Note: the PDK is modified. The flow below ran on IHP SG13G2 with a modified .lib file, in which the cells' delays, pin capacitances and power were randomly rescaled. The results are therefore not those of the original IHP SG13G2. The other PDK files (.lef, .gds, wire RC) are unchanged.

File: config.mk
export PLATFORM = ihp-sg13g2
export DESIGN_NAME = truth_table_scanner_flat
export DESIGN_NICKNAME = d
export VERILOG_FILES = /design/src/rtl/truth_table_scanner_if.sv /design/src/rtl/truth_table_scanner.sv /design/src/flat_wrapper.sv
export SDC_FILE = /design/constraint.sdc
export NUM_CORES = 1
export LEC_CHECK = 0
export BUFFER_PORTS_ARGS = -buffer_cell sg13g2_buf_2
export CAP_MARGIN = 20
export CORE_AREA = 20 20 98 101
export CTS_CLUSTER_SIZE = 6
export DETAILED_ROUTE_END_ITERATION = 12
export DIE_AREA = 0 0 118 121
export GPL_TIMING_DRIVEN = 1
export LIB_FILES = /design/modified/sg13g2_stdcell_typ_1p20V_25C.lib
export PLACE_DENSITY = 0.8
export SETUP_SLACK_MARGIN = 0.15
export SYNTH_ARGS = -nofsm -noshare
export SYNTH_HDL_FRONTEND = slang
export SYNTH_SLANG_ARGS = --single-unit
File: constraint.sdc
create_clock -name clk -period 1.3 [get_ports clk]
set_input_delay 0.26 -clock clk [delete_from_list [all_inputs] [get_ports clk]]
set_output_delay 0.26 -clock clk [all_outputs]
set_load 0.01 [all_outputs]
File: src/rtl/truth_table_scanner_if.sv
// rtl/truth_table_scanner_if.sv - stimulus/response and result bus between the scanner and its environment
interface truth_table_scanner_if #(
  parameter int WIDTH_IN  = 8,
  parameter int WIDTH_OUT = 3
) ();
  logic                 start;
  logic [WIDTH_IN-1:0]  vec_out;
  logic [WIDTH_OUT-1:0] resp_in;
  logic [WIDTH_OUT-1:0] exp_in;
  logic                 busy;
  logic                 done;
  logic                 pass;
  logic [WIDTH_IN:0]    err_cnt;
  logic [WIDTH_IN-1:0]  first_fail_vec;
  logic [WIDTH_OUT-1:0] first_fail_resp;

  modport master (
    output start, resp_in, exp_in,
    input  vec_out, busy, done, pass, err_cnt, first_fail_vec, first_fail_resp
  );

  modport slave (
    input  start, resp_in, exp_in,
    output vec_out, busy, done, pass, err_cnt, first_fail_vec, first_fail_resp
  );
endinterface

File: src/rtl/truth_table_scanner.sv
// rtl/truth_table_scanner.sv - exhaustive input sweep with golden-model compare and mismatch report
// Optional: SCAN_STOP_ON_FAIL_EN ends the scan at the first mismatching vector.
module truth_table_scanner #(
  parameter int WIDTH_IN      = 8,
  parameter int WIDTH_OUT     = 3,
  parameter int SETTLE_CYCLES = 2
) (
  input  logic                  clk,
  input  logic                  rst,
  truth_table_scanner_if.slave  bus
);

  localparam int CW = (SETTLE_CYCLES > 1) ? $clog2(SETTLE_CYCLES) : 1;
  localparam logic [CW-1:0] SETTLE_LAST = CW'(SETTLE_CYCLES - 1);

  localparam logic [1:0] IDLE    = 2'd0;
  localparam logic [1:0] SETTLE  = 2'd1;
  localparam logic [1:0] COMPARE = 2'd2;
  localparam logic [1:0] DONE    = 2'd3;

  logic [1:0]           state;
  logic [CW-1:0]        settle_cnt;
  logic [WIDTH_IN-1:0]  vec_q;
  logic                 busy_q;
  logic                 done_q;
  logic                 pass_q;
  logic [WIDTH_IN:0]    err_q;
  logic [WIDTH_IN-1:0]  ffv_q;
  logic [WIDTH_OUT-1:0] ffr_q;

  logic                 mismatch;
  logic                 last_vec;
  logic                 stop;
  logic [WIDTH_IN:0]    err_next;

  assign mismatch = (bus.resp_in != bus.exp_in);
  assign last_vec = &vec_q;
  assign err_next = err_q + {{WIDTH_IN{1'b0}}, mismatch};

`ifdef SCAN_STOP_ON_FAIL_EN
  // Only the first mismatch is ever seen, so stopping on any mismatch is stopping on the first.
  assign stop = last_vec | mismatch;
`else
  assign stop = last_vec;
`endif

  always_ff @(posedge clk) begin
    if (rst) begin
      state      <= IDLE;
      settle_cnt <= '0;
      vec_q      <= '0;
      busy_q     <= 1'b0;
      done_q     <= 1'b0;
      pass_q     <= 1'b0;
      err_q      <= '0;
      ffv_q      <= '0;
      ffr_q      <= '0;
    end else begin
      case (state)
        IDLE, DONE: begin
          // DONE holds results until a new launch; start is ignored while busy.
          if (bus.start) begin
            state      <= SETTLE;
            settle_cnt <= '0;
            vec_q      <= '0;
            busy_q     <= 1'b1;
            done_q     <= 1'b0;
            pass_q     <= 1'b0;
            err_q      <= '0;
            ffv_q      <= '0;
            ffr_q      <= '0;
          end
        end
        SETTLE: begin
          if (settle_cnt == SETTLE_LAST) begin
            state <= COMPARE;
          end else begin
            settle_cnt <= settle_cnt + CW'(1);
          end
        end
        COMPARE: begin
          err_q <= err_next;
          if (mismatch && (err_q == '0)) begin
            ffv_q <= vec_q;
            ffr_q <= bus.resp_in;
          end
          if (stop) begin
            state  <= DONE;
            busy_q <= 1'b0;
            done_q <= 1'b1;
            pass_q <= (err_next == '0);
          end else begin
            state      <= SETTLE;
            vec_q      <= vec_q + WIDTH_IN'(1);
            settle_cnt <= '0;
          end
        end
        default: state <= IDLE;
      endcase
    end
  end

  assign bus.vec_out         = vec_q;
  assign bus.busy            = busy_q;
  assign bus.done            = done_q;
  assign bus.pass            = pass_q;
  assign bus.err_cnt         = err_q;
  assign bus.first_fail_vec  = ffv_q;
  assign bus.first_fail_resp = ffr_q;

endmodule

File: src/flat_wrapper.sv
// flat-port wrapper written by rule: the top's interface ports become plain ports
module truth_table_scanner_flat 
#(
  parameter int WIDTH_IN      = 8,
  parameter int WIDTH_OUT     = 3,
  parameter int SETTLE_CYCLES = 2
)
  (clk, rst, bus_start, bus_resp_in, bus_exp_in, bus_vec_out, bus_busy, bus_done, bus_pass, bus_err_cnt, bus_first_fail_vec, bus_first_fail_resp);
  truth_table_scanner_if #(.WIDTH_IN(WIDTH_IN), .WIDTH_OUT(WIDTH_OUT)) bus_i ();
  input  logic clk;
  input  logic rst;
  input wire logic [$bits(bus_i.start)-1:0] bus_start;
  input wire logic [$bits(bus_i.resp_in)-1:0] bus_resp_in;
  input wire logic [$bits(bus_i.exp_in)-1:0] bus_exp_in;
  output wire logic [$bits(bus_i.vec_out)-1:0] bus_vec_out;
  output wire logic [$bits(bus_i.busy)-1:0] bus_busy;
  output wire logic [$bits(bus_i.done)-1:0] bus_done;
  output wire logic [$bits(bus_i.pass)-1:0] bus_pass;
  output wire logic [$bits(bus_i.err_cnt)-1:0] bus_err_cnt;
  output wire logic [$bits(bus_i.first_fail_vec)-1:0] bus_first_fail_vec;
  output wire logic [$bits(bus_i.first_fail_resp)-1:0] bus_first_fail_resp;
  assign bus_i.start = bus_start;
  assign bus_i.resp_in = bus_resp_in;
  assign bus_i.exp_in = bus_exp_in;
  assign bus_vec_out = bus_i.vec_out;
  assign bus_busy = bus_i.busy;
  assign bus_done = bus_i.done;
  assign bus_pass = bus_i.pass;
  assign bus_err_cnt = bus_i.err_cnt;
  assign bus_first_fail_vec = bus_i.first_fail_vec;
  assign bus_first_fail_resp = bus_i.first_fail_resp;
  truth_table_scanner #(.WIDTH_IN(WIDTH_IN), .WIDTH_OUT(WIDTH_OUT), .SETTLE_CYCLES(SETTLE_CYCLES)) u_core (.clk(clk), .rst(rst), .bus(bus_i));
endmodule
File: ihp-sg13g2_excerpts/config.mk
# Excerpt of ihp-sg13g2/config.mk
# The design's config.mk overrides what is set with ?=.
export DONT_USE_CELLS += \
sg13g2_lgcp_1 \
sg13g2_sighold \
sg13g2_slgcp_1 \
sg13g2_dfrbp_2
export CORE_MARGIN ?= 17.5
export PLACE_DENSITY ?= 0.65
export MIN_ROUTING_LAYER    ?= Metal2
export MAX_ROUTING_LAYER    ?= Metal5
File: ihp-sg13g2_excerpts/tech.lef
# Excerpt of ihp-sg13g2/lef/sg13g2_tech.lef
LAYER Metal1
  TYPE ROUTING ;
  DIRECTION HORIZONTAL ;
  PITCH 0.42 ;
  WIDTH 0.16 ;
END Metal1
LAYER Metal2
  TYPE ROUTING ;
  DIRECTION VERTICAL ;
  PITCH 0.48 ;
  WIDTH 0.20 ;
END Metal2
LAYER Metal3
  TYPE ROUTING ;
  DIRECTION HORIZONTAL ;
  PITCH 0.42 ;
  WIDTH 0.20 ;
END Metal3
LAYER Metal4
  TYPE ROUTING ;
  DIRECTION VERTICAL ;
  PITCH 0.48 ;
  WIDTH 0.20 ;
END Metal4
LAYER Metal5
  TYPE ROUTING ;
  DIRECTION HORIZONTAL ;
  PITCH 0.42 ;
  WIDTH 0.20 ;
END Metal5
# Excerpt of ihp-sg13g2/lef/sg13g2_stdcell.lef
SITE CoreSite
  CLASS CORE ;
  SIZE 0.48 BY 3.78 ;
END CoreSite
File: ihp-sg13g2_excerpts/setRC.tcl
# Excerpt of ihp-sg13g2/setRC.tcl
# Resistance in kohm and capacitance in pF, per um of wire. Final timing uses extracted values instead.
set_layer_rc -layer Metal2 -resistance 2.53519E-03 -capacitance 1.69121E-04
set_layer_rc -layer Metal3 -resistance 1.54329E-03 -capacitance 1.82832E-04
set_layer_rc -layer Metal4 -resistance 6.31424E-04 -capacitance 1.66454E-04
set_layer_rc -layer Metal5 -resistance 6.84051E-04 -capacitance 8.57431E-05
set_wire_rc -signal -resistance 2.07259E-03 -capacitance 1.73072E-04
set_wire_rc -clock -resistance 2.48603E-03 -capacitance 1.44812E-04
File: ihp-sg13g2_excerpts/modified/cells.lib
/* modified .lib: these are not the original PDK's values */
/* Excerpt of the modified library that the flow read. Cells: for some kinds of gate, the type with
   the most total area after synthesis of the first run. Some cells of the worst setup path after
   synthesis of the first run are included. Some of that path's arcs have their delay table, with
   only the index points near the path's slews and loads. Where several tables fit an arc's edges,
   the slowest sets its delay; tables that set no delay on this path are left out. The other tables
   are samples, cut to their first index points. Everything else is left out. */
/* /design/modified/sg13g2_stdcell_typ_1p20V_25C.lib (modified) */
library (sg13g2_stdcell_typ_1p20V_25C) {
  delay_model : table_lookup;
  capacitive_load_unit (1,pf);
  leakage_power_unit : "1pW";
  time_unit : "1ns";
  voltage_unit : "1V";
  nom_voltage : 1.2;
  power_lut_template (POWER_7x7ds1) {
    variable_1 : input_transition_time;
    variable_2 : total_output_net_capacitance;
  }
  lu_table_template (TIMING_DELAY_7x7ds1) {
    variable_1 : input_net_transition;
    variable_2 : total_output_net_capacitance;
  }
  power_lut_template (passive_POWER_7x1ds1) {
    variable_1 : input_transition_time;
  }
  cell (sg13g2_a21o_1) {
    area : 12.7008;
    cell_leakage_power : 394.157;
    pin (X) {
      direction : "output";
      function : "((A1*A2)+B1)";
      max_capacitance : 0.3;
      timing () {
        related_pin : "B1";
        timing_sense : positive_unate;
        timing_type : combinational;
        when : "(A1 * !A2)";
        cell_rise (TIMING_DELAY_7x7ds1) {
          index_1 ("0.0186, 0.0966, 0.174");
          index_2 ("0.001, 0.0234");
          values ( \
            "0.0312074, 0.0703174", \
            "0.0512997, 0.0913302", \
            "0.063838, 0.105245" \
          );
        }
      }
      internal_power () {
        related_pin : "B1";
        rise_power (POWER_7x7ds1) {
          index_1 ("0.0186, 0.0966");
          index_2 ("0.001, 0.0234, 0.039");
          values ( \
            "0.00822921, 0.00877713, 0.00877902", \
            "0.00776042, 0.00822544, 0.008402" \
          );
        }
      }
    }
    pin (A1) {
      direction : "input";
      capacitance : 0.00252735;
    }
    pin (A2) {
      direction : "input";
      capacitance : 0.00261083;
    }
    pin (B1) {
      direction : "input";
      capacitance : 0.00244742;
    }
  }
  cell (sg13g2_and2_1) {
    area : 9.072;
    cell_leakage_power : 228.433;
    pin (X) {
      direction : "output";
      function : "(A*B)";
      max_capacitance : 0.3;
      timing () {
        related_pin : "A";
        timing_sense : positive_unate;
        timing_type : combinational;
        cell_rise (TIMING_DELAY_7x7ds1) {
          index_1 ("0.0186, 0.0966, 0.174");
          index_2 ("0.001, 0.0234, 0.039");
          values ( \
            "0.0344747, 0.0702426, 0.0929682", \
            "0.0512133, 0.0874874, 0.110173", \
            "0.0621977, 0.0989014, 0.121705" \
          );
        }
      }
    }
    pin (A) {
      direction : "input";
      capacitance : 0.00236458;
    }
    pin (B) {
      direction : "input";
      capacitance : 0.00235859;
    }
  }
  cell (sg13g2_buf_2) {
    area : 9.072;
    pin (X) {
      direction : "output";
      function : "A";
      max_capacitance : 0.6;
      timing () {
        related_pin : "A";
        timing_sense : positive_unate;
        timing_type : combinational;
        cell_rise (TIMING_DELAY_7x7ds1) {
          index_1 ("0.0186, 0.0966");
          index_2 ("0.001, 0.0468, 0.078");
          values ( \
            "0.0364444, 0.0820313, 0.110479", \
            "0.0607805, 0.10707, 0.135486" \
          );
        }
      }
    }
    pin (A) {
      direction : "input";
      capacitance : 0.00256687;
    }
  }
  cell (sg13g2_buf_8) {
    area : 23.5872;
    cell_leakage_power : 1136.01;
    pin (X) {
      direction : "output";
      function : "A";
      max_capacitance : 2.4;
    }
    pin (A) {
      direction : "input";
      capacitance : 0.00839446;
    }
  }
  cell (sg13g2_dfrbpq_1) {
    area : 48.9888;
    cell_leakage_power : 969.98;
    pin (Q) {
      direction : "output";
      function : "IQ";
      max_capacitance : 0.3;
      timing () {
        related_pin : "CLK";
        timing_sense : non_unate;
        timing_type : rising_edge;
        cell_rise (TIMING_DELAY_7x7ds1) {
          index_1 ("0.0186, 0.0966, 0.174");
          index_2 ("0.001, 0.0234");
          values ( \
            "0.0890978, 0.126287", \
            "0.110513, 0.14803", \
            "0.125145, 0.162593" \
          );
        }
      }
    }
    pin (CLK) {
      direction : "input";
      capacitance : 0.00216035;
      internal_power () {
        rise_power (passive_POWER_7x1ds1) {
          index_1 ("0.0186, 0.0966");
          values ( \
            "0.0171225, 0.0165238" \
          );
        }
      }
    }
    pin (D) {
      direction : "input";
      capacitance : 0.0011073;
    }
    pin (RESET_B) {
      direction : "input";
      capacitance : 0.00396759;
    }
    ff (IQ,IQN) {
      clear : "RESET_B'";
      clocked_on : "CLK";
      next_state : "D";
    }
  }
  cell (sg13g2_inv_1) {
    area : 5.4432;
    cell_leakage_power : 73.0837;
    pin (Y) {
      direction : "output";
      function : "!(A)";
      max_capacitance : 0.3;
      timing () {
        related_pin : "A";
        timing_sense : negative_unate;
        timing_type : combinational;
        cell_rise (TIMING_DELAY_7x7ds1) {
          index_1 ("0.0186, 0.0966, 0.174");
          index_2 ("0.001, 0.0234, 0.039");
          values ( \
            "0.0131614, 0.054334, 0.0820077", \
            "0.0254934, 0.0815226, 0.110299", \
            "0.031654, 0.103059, 0.135192" \
          );
        }
      }
    }
    pin (A) {
      direction : "input";
      capacitance : 0.00243733;
    }
  }
  cell (sg13g2_mux2_1) {
    area : 18.144;
    cell_leakage_power : 615.847;
    pin (X) {
      direction : "output";
      function : "(!S*A0)+(S*A1)";
      max_capacitance : 0.3;
      timing () {
        related_pin : "A0";
        timing_sense : positive_unate;
        timing_type : combinational;
        cell_rise (TIMING_DELAY_7x7ds1) {
          index_1 ("0.0186, 0.0966, 0.174");
          index_2 ("0.001, 0.0234");
          values ( \
            "0.0451022, 0.0854183", \
            "0.0653764, 0.105882", \
            "0.0791729, 0.120189" \
          );
        }
      }
    }
    pin (A0) {
      direction : "input";
      capacitance : 0.00230786;
    }
    pin (A1) {
      direction : "input";
      capacitance : 0.00239423;
    }
    pin (S) {
      direction : "input";
      capacitance : 0.00419176;
    }
  }
  cell (sg13g2_nand2_1) {
    area : 7.2576;
    cell_leakage_power : 203.114;
    pin (Y) {
      direction : "output";
      function : "!(A*B)";
      max_capacitance : 0.3;
    }
    pin (A) {
      direction : "input";
      capacitance : 0.00277049;
    }
    pin (B) {
      direction : "input";
      capacitance : 0.002859;
    }
  }
  cell (sg13g2_nand4_1) {
    area : 10.8864;
    pin (Y) {
      direction : "output";
      function : "!(A*B*C*D)";
      max_capacitance : 0.3;
      timing () {
        related_pin : "C";
        timing_sense : negative_unate;
        timing_type : combinational;
        cell_fall (TIMING_DELAY_7x7ds1) {
          index_1 ("0.0186, 0.0966");
          index_2 ("0.001, 0.0234");
          values ( \
            "0.0657275, 0.213405", \
            "0.0870172, 0.238295" \
          );
        }
      }
    }
    pin (A) {
      direction : "input";
      capacitance : 0.00275619;
    }
    pin (B) {
      direction : "input";
      capacitance : 0.00288993;
    }
    pin (C) {
      direction : "input";
      capacitance : 0.00290791;
    }
    pin (D) {
      direction : "input";
      capacitance : 0.00287937;
    }
  }
  cell (sg13g2_nor2b_1) {
    area : 9.072;
    pin (Y) {
      direction : "output";
      function : "!(A+!B_N)";
      max_capacitance : 0.3;
      timing () {
        related_pin : "B_N";
        timing_sense : positive_unate;
        timing_type : combinational;
        cell_rise (TIMING_DELAY_7x7ds1) {
          index_1 ("0.0186, 0.0966, 0.174");
          index_2 ("0.001, 0.0234");
          values ( \
            "0.0445722, 0.125983", \
            "0.065366, 0.146931", \
            "0.0787332, 0.16041" \
          );
        }
      }
    }
    pin (A) {
      direction : "input";
      capacitance : 0.00289425;
    }
    pin (B_N) {
      direction : "input";
      capacitance : 0.00224327;
    }
  }
  cell (sg13g2_nor3_1) {
    area : 9.072;
    cell_leakage_power : 197.775;
    pin (Y) {
      direction : "output";
      function : "!(A+B+C)";
      max_capacitance : 0.3;
      internal_power () {
        related_pin : "C";
        rise_power (POWER_7x7ds1) {
          index_1 ("0.0186, 0.0966");
          index_2 ("0.001, 0.0234");
          values ( \
            "0.00363882, 0.00403909", \
            "0.00347346, 0.00377629" \
          );
        }
      }
    }
    pin (A) {
      direction : "input";
      capacitance : 0.00298087;
    }
    pin (B) {
      direction : "input";
      capacitance : 0.00299204;
    }
    pin (C) {
      direction : "input";
      capacitance : 0.00286977;
    }
  }
  cell (sg13g2_o21ai_1) {
    area : 9.072;
    cell_leakage_power : 293.805;
    pin (Y) {
      direction : "output";
      function : "!((A1+A2)*B1)";
      max_capacitance : 0.3;
      timing () {
        related_pin : "A2";
        timing_sense : negative_unate;
        timing_type : combinational;
        cell_rise (TIMING_DELAY_7x7ds1) {
          index_1 ("0.0966, 0.174");
          index_2 ("0.001, 0.0234");
          values ( \
            "0.0536174, 0.153715", \
            "0.0662106, 0.174945" \
          );
        }
      }
    }
    pin (A1) {
      direction : "input";
      capacitance : 0.00222522;
    }
    pin (A2) {
      direction : "input";
      capacitance : 0.0022048;
    }
    pin (B1) {
      direction : "input";
      capacitance : 0.00211836;
    }
  }
  cell (sg13g2_or4_1) {
    area : 14.5152;
    cell_leakage_power : 227.119;
    pin (X) {
      direction : "output";
      function : "(A+B+C+D)";
      max_capacitance : 0.3;
      timing () {
        related_pin : "A";
        timing_sense : positive_unate;
        timing_type : combinational;
        cell_rise (TIMING_DELAY_7x7ds1) {
          index_1 ("0.0186, 0.0966");
          index_2 ("0.001, 0.0234, 0.039");
          values ( \
            "0.0425565, 0.0864303, 0.114267", \
            "0.0696969, 0.113474, 0.14132" \
          );
        }
      }
    }
    pin (A) {
      direction : "input";
      capacitance : 0.00207028;
    }
    pin (B) {
      direction : "input";
      capacitance : 0.00199772;
    }
    pin (C) {
      direction : "input";
      capacitance : 0.00197151;
    }
    pin (D) {
      direction : "input";
      capacitance : 0.00190583;
    }
  }
  cell (sg13g2_tiehi) {
    area : 7.2576;
    cell_leakage_power : 134.713;
    pin (L_HI) {
      direction : "output";
      function : "1";
    }
  }
  cell (sg13g2_xnor2_1) {
    area : 14.5152;
    cell_leakage_power : 233.72;
    pin (Y) {
      direction : "output";
      function : "!(A^B)";
      max_capacitance : 0.3;
      timing () {
        related_pin : "A";
        timing_sense : non_unate;
        timing_type : combinational;
        cell_rise (TIMING_DELAY_7x7ds1) {
          index_1 ("0.0186, 0.0966");
          index_2 ("0.001, 0.0234");
          values ( \
            "0.0304618, 0.104392", \
            "0.0458852, 0.122406" \
          );
        }
      }
    }
    pin (A) {
      direction : "input";
      capacitance : 0.0047223;
    }
    pin (B) {
      direction : "input";
      capacitance : 0.00427418;
    }
  }
}
# results with the modified .lib
Word-level counts from Yosys, hierarchy flattened
Index checks and enable logic that the tools add are counted.

cells by class
  div/mod/pow operators = 0
  multiplexer cells = 25
  shifts and indexed selects = 0
  add/sub/neg operators = 3
  multipliers = 0
  equal/unequal tests = 9
  reduce and logical (&&, ||, !) cells = 13
  $lt $le $gt $ge = 0
  bitwise gates (word level) = 0

operators with widths
  kind                   number
  $pmux W8 S2            2
  $mux W8                3
  $logic_not A9 Y1       2
  $pmux W9 S2            1
  $add A9 B1 Y9          1
  $mux W9                1
  $reduce_and A3 Y1      3
  $add A8 B1 Y8 const B  1
  $reduce_and A8 Y1      1
  $mux W1                7
  $mux W2                3
  $mux W3                2
  $ne A2 B1 Y1 const B   3
  $pmux W1 S2            3
  $pmux W2 S3            1
  $pmux W3 S2            1
  $reduce_and A2 Y1      3
  $eq A2 B2 Y1 const B   2
  $ne A2 B2 Y1 const B   2
  $ne A3 B3 Y1           1
  $pmux W1 S3            1
  $eq A2 B1 Y1 const B   1
  $logic_not A2 Y1       1
  $reduce_bool A2 Y1     1
  3 further kinds        3

storage, ports and cells
  register bits after elaboration = 34
  memories kept = 0
  bits of input ports = 9
  RAM bits = 0
  ROM bits = 0
  latch bits = 0

Longest topological paths before layout
Gate-level depths: netlist of the first run.

  depth after elaboration = 5
  mapped depth = 7
  gate-level depth less buffers = 5

Worst setup path before layout of the first run
No wires, ideal clock.

  path type = input to register
  start point = input bus_start
  end point = register u_core.done_q, in the netlist u_core.bus.done
  library setup time = 0.066 ns
  arrival = 0.671 ns
  required time = 1.234 ns
  stages on the path = 6
  slack = 0.563 ns
  cells stage by stage = nor2b_1 a21o_1 buf_2 nand4_1 o21ai_1 nor2b_1

on the way
  word-level cells in the longest chain between the ends = 2

RTL lines
  element                      RTL line                   source
  from (decl)                  flat_wrapper.sv:12         input wire logic [$bits(bus_i.start)-1:0] bus_start;
  $ne A2 B2 Y1 (no line)       -
  $reduce_and A3 Y1 (no line)  -
  to (signal assigned)         truth_table_scanner.sv:53  done_q <= 1'b0;
  to (signal assigned)         truth_table_scanner.sv:67  done_q <= 1'b0;
  to (signal assigned)         truth_table_scanner.sv:90  done_q <= 1'b1;
  to (decl)                    truth_table_scanner.sv:25  logic done_q;

No other way between the ends.
A chain may end at the register's enable or synchronous reset.

Worst setup path after layout of the first run
  start point = register u_core.err_q[8], in the netlist u_core.bus.err_cnt[8]
  end point = register u_core.ffv_q[6], in the netlist u_core.bus.first_fail_vec[6]

on the way
  word-level cells in the longest chain between the ends = 4

RTL lines
  element                      RTL line                   source
  from (decl)                  truth_table_scanner.sv:27  logic [WIDTH_IN:0] err_q;
  from (signal assigned)       truth_table_scanner.sv:82  err_q <= err_next;
  $logic_not A9 Y1             truth_table_scanner.sv:83  if (mismatch && (err_q == '0)) begin
  $logic_and A1 B1 Y1          truth_table_scanner.sv:83
  $ne A2 B1 Y1 (no line)       -
  $reduce_and A3 Y1 (no line)  -
  to (signal assigned)         truth_table_scanner.sv:84  ffv_q <= vec_q;
  to (decl)                    truth_table_scanner.sv:28  logic [WIDTH_IN-1:0] ffv_q;

No other way between the ends.

Use of the excerpt's cells after synthesis of the first run
cells by type
  cell type         number  area of all instances (um^2)
  dfrbpq_1          34      1665.6
  a21o_1            13      165.1
  nor3_1            17      154.2
  o21ai_1           15      136.1
  and2_1            13      117.9
  xnor2_1           7       101.6
  nand2_1           11      79.8
  nand4_1           6       65.3
  inv_1             10      54.4
  nor2b_1           4       36.3
  buf_8             1       23.6
  buf_2             2       18.1
  mux2_1            1       18.1
  or4_1             1       14.5
  tiehi             1       7.3
  other types (17)  59      582.3
  total             195     3240.4

Slew, load and delay along the worst setup path after synthesis of the first run
No wires, ideal clock.

start of the path
  path type = input to register
  arrival at the input port = 0.2600 ns

arc by arc
  cell type  arc       transitions   input transition (ns)  load capacitance (pF)  arc delay (ns)
  nor2b_1    B_N -> Y  rise -> rise  0.0000                 0.0109                 0.0755
  a21o_1     B1 -> X   rise -> rise  0.0681                 0.0026                 0.0468
  buf_2      A -> X    rise -> rise  0.0161                 0.0257                 0.0602
  nand4_1    C -> Y    rise -> fall  0.0409                 0.0077                 0.1162
  o21ai_1    A2 -> Y   fall -> rise  0.1041                 0.0023                 0.0606
  nor2b_1    B_N -> Y  rise -> rise  0.0440                 0.0011                 0.0517

at the end point
  arrival = 0.6710 ns
  required time = 1.2337 ns
  slack = 0.5628 ns

# results with the modified .lib
==> results of run 1 <==
registers in the layout, indices dropped and copies added (netlist names):
name,flops
u_core.bus.first_fail_resp,3
u_core.bus.first_fail_vec,8
u_core.settle_cnt,1
u_core.bus.busy,1
u_core.bus.pass,1
u_core.bus.vec_out,8
u_core.bus.done,1
u_core.state,2
u_core.bus.err_cnt,9
power breakdown:
group | internal (mW) | switching [mW]
clock network | 0.504 | 0.227
registers | 2.22 | 0.00607
logic | 0.0432 | 0.0585
final timing paths:
kind                                  end  slack, ns  cells after the start
min reg2reg               u_core.bus.busy       0.16                      2
max reg2reg  u_core.bus.first_fail_vec[6]       0.50                      6
min                       u_core.bus.busy       0.16                      2
max          u_core.bus.first_fail_vec[6]       0.50                      6
kinds of logic (layout without fill, tap and decap cells):
family,Yosys count,in the layout
simple gates,89,89
buf+inv,17,71
flops,34,34
compound gates,46,46
other cells,1,34
mux,1,1
xor+xnor,7,7
cell usage after synthesis:
cell type  instances
buf_2              2
a21oi_1           15
nand2_1           11
buf_4              1
a22oi_1            2
nor2b_2            1
and4_1             2
and2_1            13
buf_8              1
or4_1              1
nor2b_1            4
a21oi_2            1
nor2_1            16
nand3_1            5
tiehi              1
nor4_1             3
inv_1             10
dfrbpq_1          34
nor3_2             2
nor3_1            17
nand4_1            6
and3_1             2
buf_1              3
nand2b_1           1
nand2b_2           1
o21ai_1           15
a21o_1            13
nand3b_1           1
nand2_2            2
xnor2_1            7
mux2_1             1
nor4_2             1
cell type report:
cell class,count,area share (%)
multi-input combinational,143,36.1
timing repair buffer,46,10.2
clock buffer,15,4.38
tie,34,6.20
inverter,10,1.37
sequential,34,41.8
worst max-delay path: cells and delay by family (launching register included):
kind            cells  cell delay, ns
simple gates        3            0.35
flops               1            0.13
compound gates      2            0.16
buf+inv             1            0.09
through the flow:
| stage | instances | worst slack (ns) | power (mW) |
|---|---|---|---|
| 2_1_floorplan | 228 | 0.563 | 2.31 |
| 3_3_place_gp | 267 | 0.406 | 2.34 |
| 5_1_grt | 282 | 0.429 | 3.14 |
| 6_report | 282 | 0.501 | 3.06 |
| 3_5_place_dp | 267 | 0.375 | 2.34 |
| 4_1_cts | 282 | 0.505 | 3.07 |
placed cells by master (no fill, tap or decap), types with 2 or more instances in the layout:
| cell type | synthesis | final |
|---|---|---|
| a21o_1 | 13 | 13 |
| a21oi_1 | 15 | 15 |
| a22oi_1 | 2 | 2 |
| and2_1 | 13 | 13 |
| and3_1 | 2 | 2 |
| and4_1 | 2 | 2 |
| buf_1 | 3 | 13 |
| buf_2 | 2 | 39 |
| buf_4 | 1 | 9 |
| dfrbpq_1 | 34 | 34 |
| inv_1 | 10 | 10 |
| nand2_1 | 11 | 11 |
| nand2_2 | 2 | 2 |
| nand3_1 | 5 | 5 |
| nand4_1 | 6 | 6 |
| nor2_1 | 16 | 16 |
| nor2b_1 | 4 | 4 |
| nor3_1 | 17 | 17 |
| nor3_2 | 2 | 2 |
| nor4_1 | 3 | 3 |
| o21ai_1 | 15 | 15 |
| tiehi | 1 | 34 |
| xnor2_1 | 7 | 7 |
layer usage:
layer	track usage [%]	vias up	routed length (um)
Metal2	16.7	646	3150
Metal3	9.28	36	2600
Metal1	-	842	-
Metal5	0	-	0
Metal4	0	0	192
==> impl_results.md, run 1 <==
- CTS sink cnt: 34
- Initial DRC count: 66
- Slew HR: 90.5%
- Post CTS Setup Buffer Count: 0
- Vias in the first global route: 1569
- Minimum clock period: 0.799 ns
- Total I/O pin count: 40
- First-pass GRT wire length: 9630 um
- Mux cell area share after synthesis: 0.560%
- Largest net degree at the start of global routing: 9
- GRT overflow: 0
- Mean area per synthesized cell: 16.6 um^2
- Largest family of logic cells by synthesized area: simple AND/OR/NAND/NOR gates
- GP Congestion: 0.510
- Mapped Area: 3240 um^2
- Area of the multi-input gates: 1440 um^2
- Full die area: 14300 um^2
- Seq cells post-synth: 34
- Xor and xnor area share after synthesis: 3.14%
- Synth Instances: 195
- Fillers: 320
- WP data required: 1.37 ns
- Crit path kind: reg2reg
- Synth top area share: 51.4%
- Drt drc: 0
- Startpoint types: flip-flop
- CTS tree: built
- RSZ-0062 raised after global routing: false
- Buffers on Ports: 39
- Final Core Density: 67.7%
- Worst path cell trace: nor4_2 -> nand4_1 -> o21ai_1 -> nand2_2 -> buf_1 -> a21o_1
- Antenna violations before repair: 0
- Core area: 5880 um^2
- Setup_tns: 0 ns
- DR WL/cell: 21.1 um
- Leakage: 290 nW
- Compound-Gate Fraction of Synth Area: 14.6%
- Status: completed
- Area leader, netlist: dfrbpq_1
- Die height: 121 um
- Rows: 20
- Post-route cell area: 3980 um^2
- Sequential share of the synthesized area: 51.4%
- Hpwl dp: 4560 um
- Clock Skews: 0.00221 ns
- Clock root buffer: buf_4
- Final hold slack: 0.159 ns
- Clock Latency Late Sink: 0.13 ns
- N_taps: 0
- Post-route ant nets: 0
- Hold_sp: u_core.bus.busy
- Synth warnings: 1
- Crit. Startpoint: u_core.bus.err_cnt[8]
- Worst stage delay on the critical path: 0.18 ns
- Clock buffer depth: 2
- CTS Buf Count: 9
- Vias/cell: 5.40
- Worst setup EP type: flip-flop
- Max Clock Freq: 1250 MHz
- Synth top area cells: dfrbpq_1 51%, a21o_1 5.1%, nor3_1 4.8%
- Post-synthesis simple-gate area fraction: 26.0%
- Worst path arrival time: 0.87 ns
- Drt pass-1 iters: 4
- Cell Pwr Density: 768 nW/um^2
- Critical path's slowest cell: nand4_1
- Dpl cell area: 3810 um^2
- Slew Viols, Final: 0
- Die W: 118 um
- Final WL: 5950 um
- Cell variety after synth: 32
- Clock Pin Slew Worst Setup and Hold Paths: 0.02 ns
- Worst Hold Class: reg2reg
- CTS Hold Bufs: 0
- Net count, final: 287
- ANT cells: 0
- Crit share post-route: 61.4%
- RR Startpoint: u_core.bus.err_cnt[8]
- Share of post-route cells with drive strength above 1: 19.9%
- Seq. cell area: 1670 um^2
- Worst VDD drop: 9.23 mV
- CP max FO: 8
- Max-fanout violation count: 0
- Actual slew at the worst max-slew pin: 0.238 ns
- Total GRT Usage: 6.23%
- Via count: 1524
- Final hold violations: 0
- Starting density of the core: 55.1%
- Htree depth: 3
- Setup Viol. Count Final: 0
- Max-cap violation count: 0
- Post-CTS Resized: 0
- Area Overhead vs Synth: 22.8%
(Power assumes the default switching activity.)
==> run 2, diff against run 1 <==
- clock period: 1.3 -> 0.8 ns (I/O delays scaled with it)
# results with the modified .lib
==> run 2 against run 1 <==
Sequential share of layout area fell by 2.2 points. Clock skew rose by 0.0027 ns. Via count rose by 8.9%. Global-route usage rose by 0.19 points. Combinational power rose by 91%. Worst hold slack got worse by 0.033 ns. Setup slack got worse by 0.33 ns. Clock-buffer cell count did not move. First-iteration DRC count rose by 21%. Wire length rose by 8.8%. Die area did not move. Largest cell class unchanged.
==> impl_results.md, run 2 (synthesis gave the netlist of run 1 again) <==
- Detail Route Metal3 WL: 2810 um (+8.3%)
- Worst path arrival time: 0.70 ns (-0.17 ns)
- Net count, final: 311 (+8.4%)
- ANT cells: 0 (unchanged)
- Max-fanout violation count: 0 (unchanged)
- Rows: 20 (unchanged)
- Clock power frac: 23.9% (about the same)
- Worst VDD drop: 18.1 mV (+96%)
- Htree depth: 3 (unchanged)
- Starting density of the core: 55.1% (unchanged)
- Die height: 121 um (unchanged)
- Drt pass-1 iters: 4 (unchanged)
- GRT overflow: 0 (unchanged)
- Final hold violations: 0 (unchanged)
- Commonest non-fill, non-tap cells in the layout: 49 x buf_2, 34 x tiehi, 27 x dfrbpq_1
- First-pass GRT wire length: 9930 um (+3.1%)
- Worst slack at placement: 0.0721 ns (-0.303 ns)
- Die W: 118 um (unchanged)
- P_int: 4.52 mW (+64%)
- Slew Viols, Final: 0 (unchanged)
- RSZ-0062 raised after global routing: true
- Antenna violations before repair: 0 (unchanged)
- Worst setup margin: 0.167 ns (-0.335 ns)
- Largest register FFs: 9 (unchanged)
- Full die area: 14300 um^2 (unchanged)
- Buffers on Ports: 39 (unchanged)
- Metal4 Track Usage GR: 0% (unchanged)
- Commonest non-fill, non-tap cell in the layout: buf_2
- GP Congestion: 0.505 (-0.94%)
- Final WL: 6470 um (+8.8%)
- GRT Max-Usage Layer: Metal2
- Inst Count DP: 275 (+3.0%)
- Setup_tns: 0 ns (unchanged)
- Setup Viol. Count Final: 0 (unchanged)
- CTS sink cnt: 34 (unchanged)
- Final non-filler cell total: 306 (+8.5%)
- Via count: 1660 (+8.9%)
- Grt Metal2 use: 17.1% (+0.34 points)
- Hpwl dp: 4800 um (+5.3%)
- DR WL/cell: 21.1 um (+0.26%)
- Clock buffer depth: 2 (unchanged)
- Max-cap violation count: 0 (unchanged)
- CP max FO: 6 (-2)
- Worst setup EP type: flip-flop
- Vias in the first global route: 1616 (+3.0%)
- Drt drc: 0 (unchanged)
- Clock Latency Late Sink: 0.14 ns (about the same)
- Vias/cell: 5.42 (+0.38%)
- Area Overhead vs Synth: 30.6%
- Leakage: 258 nW (-11%)
- Metal3 Track Usage GR: 9.68% (+0.40 points)
- Max Clock Freq: 1580 MHz (+26%)
- Post-route cell area: 4230 um^2 (+6.3%)
- Crit share post-route: 79.2% (+18 points)
- CTS tree: built
- Clock root buffer: buf_4
- Largest net degree at the start of global routing: 9 (unchanged)
- Clock Pin Slew Worst Setup and Hold Paths: 0.02 ns (about the same)
- Minimum clock period: 0.633 ns (-0.165 ns)
- Worst Hold Class: in2reg
- Pwr Total: 5.01 mW (+64%)
- Total GRT Usage: 6.42% (+0.19 points)
- Dpl cell area: 3870 um^2 (+1.6%)
- Switching portion of total power: 9.77% (+0.24 points)
- Clock Skews: 0.00493 ns (+0.00272 ns)
- N_taps: 0 (unchanged)
- Share of post-route cells with drive strength above 1: 25.8% (+6.0 points)
- Switching power: 0.490 mW (+68%)
- Post-route ant nets: 0 (unchanged)
- Logic pwr share: 3.9% (+0.6 points)
- Crit path kind: reg2reg
- Startpoint types: flip-flop
- Metal4 WL: 178 um (-7.3%)
- Initial DRC count: 80 (+21%)
- Slew HR: 95.0% (+4.5 points)
- Metal2 Wirelength: 3470 um (+10%)
- Core area: 5880 um^2 (unchanged)
- Status: completed
- WP data required: 0.87 ns (-0.50 ns)
- Total I/O pin count: 40 (unchanged)
- Cell Pwr Density: 1180 nW/um^2 (+54%)
- Seq pwr share: 72.2% (-0.5 points)
- CTS Buf Count: 9 (unchanged)
- Actual slew at the worst max-slew pin: 0.125 ns (-0.112 ns)
- Reg2reg setup slack: 0.17 ns (-0.33 ns)
-- run 2: changes by cell type in the layout (fill, tap and decap cells not counted), sizes merged --
cell and delta:
buf +24
-- run 2: critical path, stage by stage, from the launching register on --
cell,delay [ns]
dfrbpq_2,0.10
nor4_2,0.09
nand4_1,0.10
buf_2,0.07
nor3_2,0.06
buf_2,0.07
and2_1,0.05
a21o_1,0.03
-- run 2: layer usage --
| metal | up-vias | part of all wire, % |
|---|---|---|
| Metal1 | 893 | - |
| Metal2 | 727 | 54 |
| Metal3 | 40 | 44 |
| Metal4 | 0 | 2.8 |
| Metal5 | - | 0 |
-- run 2: metrics by stage --
stage          util [%]  hold slack, ns
4_1_cts            70.5           0.119
5_1_grt            72.0           0.107
6_report           72.0           0.127
3_3_place_gp       65.8           0.151
2_1_floorplan         -           0.150
3_5_place_dp       65.8           0.152
-- run 2: final cells by class --
| class | instances | area, um^2 |
|---|---|---|
| clock buffer | 15 | 174 |
| fill | 299 | 1650 |
| inverter | 10 | 54.4 |
| multi-input combinational | 143 | 1460 |
| sequential | 34 | 1680 |
| tie | 34 | 247 |
| timing repair buffer | 70 | 621 |
-- run 2: final timing paths --
check                        start                           end  cells past startpoint
min reg2reg        u_core.bus.busy               u_core.bus.busy                      2
max          u_core.bus.err_cnt[5]  u_core.bus.first_fail_vec[6]                      7
min                            rst               u_core.bus.pass                      2
max reg2reg  u_core.bus.err_cnt[5]  u_core.bus.first_fail_vec[6]                      7
-- run 2: repair_timing --
action / in CTS / in global routing
pin swaps: 10 / 7
endpoints found under the setup margin: 21 / 27
hold buffers: 0 / 0
gates resized for setup: 8 / 12
gates cloned: 0 / 0
setup buffers: 10 / 6
-- run 2: power by group through the flow --
stage | clock network, mW | logic [mW] | registers [mW]
final | 1.20 | 0.195 | 3.62
after global routing | 1.31 | 0.214 | 3.62
after CTS | 1.22 | 0.184 | 3.61
after detailed placement | 0 | 0.174 | 3.64
after global placement | 0 | 0.170 | 3.64
after floorplan | 0 | 0.118 | 3.64
